File: config.mk
export PLATFORM = asap7
export DESIGN_NAME = apb_comp_arbiter
export DESIGN_NICKNAME = d
export VERILOG_FILES = /design/src/rtl/apb_comp_arbiter.sv
export SDC_FILE = /design/constraint.sdc
export NUM_CORES = 1
export LEC_CHECK = 0
export ABC_CLOCK_PERIOD_IN_PS = 440
export BUFFER_PORTS_ARGS = -buffer_cell BUFx2_ASAP7_75t_R
export CAP_MARGIN = 20
export CORE_ASPECT_RATIO = 2
export CORE_UTILIZATION = 47
export CORNER = TC
export CTS_CLUSTER_SIZE = 25
export DETAILED_ROUTE_END_ITERATION = 16
export PLACE_DENSITY = 0.83
export SLEW_MARGIN = 5
export SYNTH_ARGS = -nofsm -noshare
export SYNTH_HDL_FRONTEND = slang
export SYNTH_SLANG_ARGS = --single-unit
File: constraint.sdc
# times in ps, capacitances in fF
create_clock -name pclk -period 440 [get_ports pclk]
set_clock_uncertainty 15 [all_clocks]
set_input_delay 22 -clock pclk [delete_from_list [all_inputs] [get_ports pclk]]
set_output_delay 22 -clock pclk [all_outputs]
set_load 5 [all_outputs]
File: src/rtl/apb_comp_arbiter.sv
// N-requester to one-completer APB arbiter (round-robin or fixed priority).
// Optional ACCESS timeout: define APB_ARB_TIMEOUT_EN.
module apb_comp_arbiter #(
  parameter int NUM_REQ  = 3,
  parameter int ADDR_W   = 60,
  parameter int DATA_W   = 32,
  parameter int ARB_MODE = 0,
  parameter int TIMEOUT  = 16
) (
  input  logic                      pclk,
  input  logic                      preset_n,
  input  logic [NUM_REQ-1:0]        m_psel,
  input  logic [NUM_REQ-1:0]        m_pwrite,
  input  logic [NUM_REQ*ADDR_W-1:0] m_paddr,
  input  logic [NUM_REQ*DATA_W-1:0] m_pwdata,
  output logic [NUM_REQ-1:0]        m_pready,
  output logic [NUM_REQ-1:0]        m_pslverr,
  output logic [DATA_W-1:0]         m_prdata,
  output logic                      s_psel,
  output logic                      s_penable,
  output logic                      s_pwrite,
  output logic [ADDR_W-1:0]         s_paddr,
  output logic [DATA_W-1:0]         s_pwdata,
  input  logic                      s_pready,
  input  logic                      s_pslverr,
  input  logic [DATA_W-1:0]         s_prdata
);

  localparam int IDX_W = $clog2(NUM_REQ);

  typedef enum logic [1:0] {IDLE, SETUP, ACCESS} state_e;

  state_e             state_q;
  logic [IDX_W-1:0]   grant_q, grant_d, ptr_q, ptr_next, ptr_arb;
  logic               psel_q, penable_q, pwrite_q;
  logic [ADDR_W-1:0]  addr_q;
  logic [DATA_W-1:0]  wdata_q;
  logic [NUM_REQ-1:0] req_mask;
  logic               sel_write;
  logic [ADDR_W-1:0]  sel_addr;
  logic [DATA_W-1:0]  sel_wdata;
  logic               done, timeout_hit;

  // Scanning from the highest offset down leaves the nearest match in sel.
  function automatic logic [IDX_W-1:0] pick(input logic [NUM_REQ-1:0] req,
                                            input logic [IDX_W-1:0]   ptr);
    logic [IDX_W-1:0] sel;
    int unsigned      idx;
    sel = '0;
    for (int unsigned k = NUM_REQ; k > 0; k--) begin
      if (ARB_MODE == 1) idx = k - 1;
      else               idx = (32'(ptr) + k - 1) % NUM_REQ;
      if (req[IDX_W'(idx)]) sel = IDX_W'(idx);
    end
    return sel;
  endfunction

`ifdef APB_ARB_TIMEOUT_EN
  localparam int CNT_W = $clog2(TIMEOUT + 1);
  logic [CNT_W-1:0] cnt_q;

  assign timeout_hit = (state_q == ACCESS) && (cnt_q == CNT_W'(TIMEOUT));

  always_ff @(posedge pclk) begin
    if (!preset_n || state_q == SETUP) cnt_q <= '0;
    else if (state_q == ACCESS && !done) cnt_q <= cnt_q + 1'b1;
  end
`else
  assign timeout_hit = 1'b0;
`endif

  always_comb begin
    done     = (state_q == ACCESS) && (s_pready || timeout_hit);
    ptr_next = (grant_q == IDX_W'(NUM_REQ - 1)) ? '0 : grant_q + 1'b1;
    req_mask = m_psel;
    ptr_arb  = ptr_q;
    // The completing requester is excluded and the pointer already advanced.
    if (state_q == ACCESS) begin
      req_mask[grant_q] = 1'b0;
      ptr_arb           = ptr_next;
    end
    grant_d   = pick(req_mask, ptr_arb);
    sel_write = 1'b0;
    sel_addr  = '0;
    sel_wdata = '0;
    for (int unsigned i = 0; i < NUM_REQ; i++) begin
      if (grant_d == IDX_W'(i)) begin
        sel_write = m_pwrite[i];
        sel_addr  = m_paddr[i*ADDR_W +: ADDR_W];
        sel_wdata = m_pwdata[i*DATA_W +: DATA_W];
      end
    end
  end

  always_comb begin
    m_pready  = '0;
    m_pslverr = '0;
    m_prdata  = '0;
    if (done && preset_n) begin
      m_pready[grant_q]  = 1'b1;
      m_pslverr[grant_q] = timeout_hit ? 1'b1 : s_pslverr;
      m_prdata           = timeout_hit ? '0 : s_prdata;
    end
  end

  always_ff @(posedge pclk) begin
    if (!preset_n) begin
      state_q   <= IDLE;
      grant_q   <= '0;
      ptr_q     <= '0;
      psel_q    <= 1'b0;
      penable_q <= 1'b0;
      pwrite_q  <= 1'b0;
      addr_q    <= '0;
      wdata_q   <= '0;
    end else begin
      case (state_q)
        IDLE: begin
          if (|m_psel) begin
            state_q  <= SETUP;
            grant_q  <= grant_d;
            pwrite_q <= sel_write;
            addr_q   <= sel_addr;
            wdata_q  <= sel_wdata;
            psel_q   <= 1'b1;
          end
        end
        SETUP: begin
          state_q   <= ACCESS;
          penable_q <= 1'b1;
        end
        ACCESS: begin
          if (done) begin
            ptr_q     <= ptr_next;
            penable_q <= 1'b0;
            if (|req_mask) begin
              state_q  <= SETUP;
              grant_q  <= grant_d;
              pwrite_q <= sel_write;
              addr_q   <= sel_addr;
              wdata_q  <= sel_wdata;
            end else begin
              state_q <= IDLE;
              psel_q  <= 1'b0;
            end
          end
        end
        default: state_q <= IDLE;
      endcase
    end
  end

  assign s_psel    = psel_q;
  assign s_penable = penable_q;
  assign s_pwrite  = pwrite_q;
  assign s_paddr   = addr_q;
  assign s_pwdata  = wdata_q;

endmodule

==> impl_metrics.toml, run 1 <==
[power]
seq_power_share_pct = 29.9
switchingPower_uw = 469
ir_worst_vdd_mv = 5.39
clockPowerShare_pct = 13.9
p_leak_nw = 145
switching_share_pct = 37.2
p_int_uw = 793
p_per_area_nw_per_um2 = 7620
combPwrFrac_pct = 56.2

[route]
route.m4.wl_um = 631
num_vias = 12400
viasPerCell = 6.94
top_layer = "M7"
route.detailed.drc = 0
ant_nets = 0
finalWirelength_um = 4210
first_pass_iters = 5
drt_iter0_markers = 332
wirelength_m2_um = 1110
detail_route.wl_per_cell_um = 2.37
dr_wl_m3_um = 2120

[synth]
synth_area_leaders = "DFFHQNx1 (29%), AO22x1 (17%), AND2x2 (11%)"
ys_ff_latch = 101
yosysMostFrequentCell = "AO22x1"
yosys-top-cells-count = "AO22x1 (134), AND2x2 (133), INVx1 (103)"
syn_avg_cell_area_um2 = 0.123
async_flop_share_pct = 0
ys_seq_area_share_pct = 28.5
synth_cells = 841
yosysWarnings = 1
synth_top_area_cell = "DFFHQNx1"
synth_top_area_share_pct = 28.5
synth_top_flop_cell = "DFFHQNx1"
netlist_area_um2 = 103
syn_nets = 1159
netlist-cell-type-count = 34

[critical_path]
start_kind = "flip-flop"
critical_path.max_fanout = 60
max_stage_delay_ps = 81
path_class = "reg -> reg"
worstPathCellList = "INVx3 > AND4x2 > OA222x2 > AOI21x1 > BUFx6f > AND2x2 > AO22x1 > AO22x2 > BUFx2"
slowest_stage = "DFFHQNx2"
crit_arrival_ps = 486
crit_required_ps = 491
crit_path_end_kind = "flip-flop"

[global_routing]
grt.total_usage_pct = 15.5
overflow = 0
grt_max_degree = 66
grt_pass1_vias = 11200
grt_first_pass_wirelength_um = 5650

[die]
dieArea_um2 = 287
start_util_pct = 47.7
die_y_um = 23.0
num_rows = 77
die_x_um = 12.5
ios = 451
core_area_um2 = 217

[sta]
setup_viol = 0
layout_setup_ws_ps = 4.76
final-hold-violation-count = 0
fin_crit_sh_pct = 98.9
fmax_mhz = 2300
fin_crit_ps = 435
slew_headroom_pct = 51.4
maxSlewViolCount = 0
tightestPinTransition_ps = 155

[clocking]
clock_latency_ps = 68
cts_tree = "built"
cts_root_buffer = "BUFx4"
cts_buffer_depth = 2
cts.sink_count = 101
cts_setup_buffers = 0
path_clk_slew_ps = 31
h-tree-depth = 3
cts_buffers = 9

[cells_and_area]
drive_above_1_share_pct = 70.2
area_growth_pct = 60.5
n_antenna_cell = 0
utilization_pct = 76.5
final_nets = 1939
fillCellCount = 839
final_cells = 1780

[place]
hpwlAfterDp_um = 2560
io_buffers = 450
gp_congestion = 0.591
place_ws_ps = 34.8
place_inst = 1375

[job]
cap_violations = 0

[run_status]
status = "finished, final reports clean"

[min_path]
min_path_type = "in -> reg"
## through the flow
stage / area [µm²] / hold WS (ps) / power (mW) / setup TNS [ps]
after CTS: 158 / -23.2 / 1.20 / 0
final: 166 / 4.12 / 1.26 / 0
after global placement: 135 / 46.9 / 0.947 / 0
after floorplan: 103 / 29.8 / 0.825 / 0
after detailed placement: 135 / 47.2 / 0.951 / 0
after global routing: 166 / 0.0923 / 1.29 / -3.07
## sequential cells by signal (all words and copies together) (netlist names)
signal / flops
s_pwrite: 1
s_penable: 1
ptr_q: 2
s_pwdata: 32
s_psel: 1
state_q: 2
grant_q: 2
s_paddr: 60
## worst max-delay path: cells and delay by family, from the launching register on
kind / cells / cell delay [ps]
AO/OA/AOI/OAI: 4 / 117
AND/OR/NAND/NOR: 2 / 96
flip-flops: 1 / 81
buffers and inverters: 3 / 78
## kinds of logic after synthesis
family | share of synthesized area (%)
DFF | 28.5
and+or+nand+nor | 21.4
buffers and inverters | 11.7
AOI/OAI and AO/OA | 38.4
## what timing repair did
item,4_1_cts,5_1_grt
hold endpoints to repair,96,53
resized for setup,0,5
hold buffers,280,109
setup endpoints to repair,0,21
## worst paths after layout
check	cells after the start	from	end	slack (ps)
setup / recovery	9	state_q[1]$_SDFFE_PN0P_	s_paddr[57]$_SDFFE_PN0P_	5
hold / removal	4	m_pwdata[44]	s_pwdata[12]$_SDFFE_PN0P_	4
setup reg to reg	9	state_q[1]$_SDFFE_PN0P_	s_paddr[57]$_SDFFE_PN0P_	5
hold reg to reg	2	s_psel$_SDFFE_PN0P_	s_psel$_SDFFE_PN0P_	59
## power by group through the flow
stage,Sequential (mW),Clock [mW],Combinational (mW)
floorplan,0.385,0,0.440
global placement,0.387,0,0.560
detailed placement,0.388,0,0.563
CTS,0.376,0.175,0.654
global route,0.379,0.183,0.731
finish,0.377,0.176,0.710
## layout by cell type (no fill, tap or decap), types with 2 or more instances in the layout
master    instances
NOR2x1            2
OA31x2           18
AOI21x1           2
BUFx4            11
OA21x2           43
OR3x1             4
AO22x2           46
AO211x2           2
OAI21x1           3
AND3x1           68
AO21x2            2
OA211x2          13
AO32x1            7
AND2x2          133
BUFx3             9
NAND2x1          14
AO22x1          134
AO21x1           12
BUFx2           841
AND4x1           20
AO221x1          14
DFFHQNx1        100
INVx1           102
BUFx6f            9
OR2x2             2
## cell type report
type,instances,area [µm²],area share [%]
clock buffer,15,1.90,1.14
tap,154,4.49,2.71
sequential,101,29.5,17.8
inverter,105,4.68,2.82
multi-input combinational,546,61.8,37.3
timing repair buffer,858,63.4,38.2
clock inverter,1,0.102,0.0615
## metal layers
layer / track usage (%) / vias up
M1: - / 4570
M2: 28.1 / 6175
M3: 32.4 / 1279
M4: 6.92 / 318
M5: 7.94 / 4
M6: 0 / 4
M7: 0 / -
No activity file was read; power rests on OpenSTA's default activity.
==> inputs of run 2 (changes only) <==
- ABC_CLOCK_PERIOD_IN_PS: 440 -> 420
- GPL_TIMING_DRIVEN: default -> 0
- clock period: 440 -> 420 ps (I/O delays scaled with it)
==> impl_metrics.toml, run 2 (synthesis results as in run 1) <==
[route]
first_pass_iters = 4
finalWirelength_um = 4790
num_vias = 13400
route.detailed.drc = 0
viasPerCell = 7.09
detail_route.wl_per_cell_um = 2.53
ant_nets = 0
drt_iter0_markers = 220

[sta]
fin_crit_ps = 416
tightestPinTransition_ps = 56.8
maxSlewViolCount = 0
hold_ws_ps = 4.90
setup_viol = 0
slew_headroom_pct = 82.3
fmax_mhz = 2400
fin_crit_sh_pct = 99.1
rsz0062_at_grt = "true"
finalSetupTns_ps = 0
final-hold-violation-count = 0

[critical_path]
start_kind = "flip-flop"
crit_arrival_ps = 458
startpoint = "state_q[1]$_SDFFE_PN0P_"
critical_path.max_fanout = 10
reg2reg_depth = 10
path_class = "reg -> reg"
crit_required_ps = 462
r2r-start = "state_q[1]$_SDFFE_PN0P_"
crit_path_end_kind = "flip-flop"

[power]
p_per_area_nw_per_um2 = 7610
switching_share_pct = 38.4
switchingPower_uw = 508
seq_power_share_pct = 29.8
combPwrFrac_pct = 57.5
p_leak_nw = 152
p_int_uw = 816
clockPowerShare_pct = 12.7
ir_worst_vdd_mv = 4.50

[cells_and_area]
layout_common_cells = "BUFx2 (948), AO22x1 (134), AND2x2 (133)"
drive_above_1_share_pct = 71.9
final-seq-area_um2 = 29.5
layout_commonest_cell = "BUFx2"
area_growth_pct = 68.4
fillCellCount = 830
largest_reg_flops = 60
final_nets = 2052
multi_input_area_um2 = 61.8
n_antenna_cell = 0

[global_routing]
grt_first_pass_wirelength_um = 6140
grt_use_m2_pct = 30.4
grt_pass1_vias = 11900
busiest_layer = "M3"
grt_use_m3_pct = 37.0
gr-usage-m4_pct = 7.09
overflow = 0
grt.total_usage_pct = 17.2
grt_max_degree = 16

[min_path]
min_from = "m_pwdata[19]"
min_path_cells = 5
min_path_type = "in -> reg"

[clocking]
cts_tree = "built"
cts.sink_count = 101
cts_buffer_depth = 2
cts_buffers = 9
cts_root_buffer = "BUFx4"
h-tree-depth = 3
clock_latency_ps = 69
path_clk_slew_ps = 31

[die]
die_x_um = 12.5
num_rows = 77
dieArea_um2 = 287
die_y_um = 23.0
core_area_um2 = 217
start_util_pct = 47.7
ios = 451

[run_status]
status = "finished, final reports clean"

[place]
gp_congestion = 0.604
io_buffers = 449
hpwlAfterDp_um = 3000

[job]
cap_violations = 0
## run 2: final cells by class
type                    instances  area share (%)
inverters                     105            2.67
repair buffers                882            37.0
clock buffers                  14           0.888
plain buffers                  89            4.33
well taps                     154            2.58
flip-flops and latches        101            16.9
clock inverters                 2           0.101
multi-input cells             546            35.5
## run 2: routing by layer
metal | routed length (µm) | vias to the layer above
M6 | 0 | 0
M5 | 444 | 2
M7 | 0 | -
M4 | 702 | 379
M2 | 1230 | 6756
M1 | - | 4796
M3 | 2410 | 1497
## run 2: power groups by stage
stage / clock, mW / combinational (mW) / sequential, mW
global route: 0.174 / 0.781 / 0.396
floorplan: 0 / 0.461 / 0.403
finish: 0.168 / 0.761 / 0.394
CTS: 0.166 / 0.705 / 0.393
detailed placement: 0 / 0.630 / 0.405
global placement: 0 / 0.626 / 0.405
## run 2: per-stage QoR
step	instances	utilization [%]	area, µm²	total power, mW	worst slack (ps)
detailed placement	1444	64.9	141	1.04	11.1
finish	1893	80.3	174	1.32	3.59
floorplan	841	-	103	0.864	53.5
CTS	1754	75.6	164	1.26	5.05
global route	1893	80.3	174	1.35	-4.16
global placement	1444	64.9	141	1.03	11.2
## run 2: critical path: stages, from the launching register on
cell and delay, ps:
DFFHQNx1 56, BUFx4f 27, INVx2 24, AND4x2 50, OA222x2 45, AO21x1 35, BUFx3 37, BUFx2 42
AO22x1 33, AO22x2 21, BUFx2 17
## run 2: final timing paths
| check | end | slack [ps] |
|---|---|---|
| setup / recovery | s_paddr[2]$_SDFFE_PN0P_ | 4 |
| hold / removal | s_pwdata[19]$_SDFFE_PN0P_ | 5 |
| setup reg to reg | s_paddr[2]$_SDFFE_PN0P_ | 4 |
| hold reg to reg | s_psel$_SDFFE_PN0P_ | 58 |
## run 2: what timing repair did
item                                    CTS  global route
gates resized for setup                   0             8
hold buffers                            294           137
endpoints found under the setup margin    0            54
endpoints found under the hold margin    95            80
setup buffers                             0             2
==> inputs of run 3 (changes only) <==
- SETUP_SLACK_MARGIN: default -> 15.0
==> impl_metrics.toml, run 3 (synthesis results as in run 1) <==
[place]
io_buffers = 449
gp_congestion = 0.604
hpwlAfterDp_um = 3000
placed_area_um2 = 141
place_ws_ps = 11.1

[route]
dr_wl_m3_um = 2480
drt_iter0_markers = 212
viasPerCell = 7.05
route.m4.wl_um = 725
route.detailed.drc = 0
wirelength_m2_um = 1210
num_vias = 13400
ant_nets = 0
first_pass_iters = 4
detail_route.wl_per_cell_um = 2.53
finalWirelength_um = 4820

[sta]
slew_headroom_pct = 82.4
tightestPinTransition_ps = 56.5
fin_crit_ps = 407
fin_crit_sh_pct = 96.9
layout_setup_ws_ps = 13.2
setup_viol = 0
maxSlewViolCount = 0
finalSetupTns_ps = 0
fmax_mhz = 2460
final-hold-violation-count = 0
rsz0062_at_grt = "false"

[die]
start_util_pct = 47.7
ios = 451
dieArea_um2 = 287
num_rows = 77
die_y_um = 23.0
core_area_um2 = 217
die_x_um = 12.5

[critical_path]
crit_arrival_ps = 448
worstPathCellList = "BUFx4f > INVx2 > AND4x2 > OA222x2 > AO21x1 > BUFx3 > BUFx3 > AO22x1 > OA31x2"
r2r_slack_ps = 13
start_kind = "flip-flop"
crit_top_cell = "BUFx3"
path_class = "reg -> reg"
max_stage_delay_ps = 56
slowest_stage = "DFFHQNx1"
crit_required_ps = 461
critical_path.max_fanout = 10
crit_path_end_kind = "flip-flop"

[cells_and_area]
layout_common_cells = "BUFx2 (950), AO22x1 (134), AND2x2 (133)"
finalInstanceArea_um2 = 175
final_nets = 2062
drive_above_1_share_pct = 72.2
layout_commonest_cell = "BUFx2"
fillCellCount = 813
area_growth_pct = 69.3
largest_reg_flops = 60
n_antenna_cell = 0

[global_routing]
overflow = 0
grt_pass1_vias = 11900
grt.total_usage_pct = 17.5
grt_max_degree = 16
grt_first_pass_wirelength_um = 6240

[clocking]
cts_tree = "built"
cts_root_buffer = "BUFx4"
cts_buffers = 9
h-tree-depth = 3
path_clk_slew_ps = 33
cts_buffer_depth = 2
clock_latency_ps = 69
cts.sink_count = 101

[run_status]
status = "finished, final reports clean"

[power]
p_per_area_nw_per_um2 = 7480
p_leak_nw = 153
ir_worst_vdd_mv = 4.82

[job]
cap_violations = 0

[min_path]
min_path_type = "in -> reg"
[run 3: changes by cell type in the layout (fill, tap and decap cells not counted)]
cell,before,now
BUFx3,12,20
BUFx2,948,950
INVx1,103,102
INVx2,1,2
[run 3: critical path: cells and delay by family (launching register included)]
kind                   cells  cell delay [ps]
DFF                        1               56
buffers and inverters      4              123
and+or+nand+nor            1               49
AOI/OAI and AO/OA          4              148
[run 3: power breakdown]
group	leakage [nW]	internal [mW]	switching, mW
sequential	22.8	0.374	0.0204
clock	2.10	0.0682	0.100
combinational	128	0.360	0.385
total	153	0.803	0.506
[run 3: final cells by class]
type	instances	area [µm²]	share of cell area (%)
repair buffers	892	65.2	37.3
multi-input cells	546	61.8	35.3
flip-flops and latches	101	29.5	16.8
plain buffers	89	7.58	4.33
inverters	105	4.67	2.67
well taps	154	4.49	2.57
clock buffers	14	1.55	0.884
clock inverters	2	0.175	0.100
[run 3: path summary, 6_finish.rpt]
path / startpoint / end / depth (start not counted)
min reg2reg: s_psel$_SDFFE_PN0P_ / s_psel$_SDFFE_PN0P_ / 2
max reg2reg: state_q[1]$_SDFFE_PN0P_ / s_pwdata[18]$_SDFFE_PN0P_ / 9
min: m_paddr[9] / s_paddr[9]$_SDFFE_PN0P_ / 5
max: state_q[1]$_SDFFE_PN0P_ / s_pwdata[18]$_SDFFE_PN0P_ / 9
[run 3: through the flow]
step / hold slack, ps / cells / util (%) / total power [mW]
3_5_place_dp: 46.1 / 1444 / 64.9 / 1.04
3_3_place_gp: 46.0 / 1444 / 64.9 / 1.03
6_report: 4.24 / 1903 / 80.7 / 1.31
5_1_grt: 0.270 / 1903 / 80.7 / 1.33
4_1_cts: -21.4 / 1754 / 75.6 / 1.25
2_1_floorplan: 28.8 / 841 / - / 0.864
[run 3: timing repair]
| action | in CTS | in global routing |
|---|---|---|
| resized for setup | 1 | 11 |
| hold endpoints to repair | 95 | 91 |
| hold buffers | 293 | 143 |
| pin swaps | 1 | 2 |
| setup buffers | 1 | 6 |
| setup endpoints to repair | 26 | 64 |
| gates cloned | 0 | 0 |
[run 3: metal layers]
layer / vias to the layer above / part of all wire [%] / global-route usage (%)
M7: - / 0 / 0
M4: 354 / 15 / 7.02
M3: 1528 / 51 / 38.2
M6: 0 / 0.021 / 0
M2: 6718 / 25 / 31.1
M1: 4816 / - / -
M5: 2 / 8.4 / 8.73
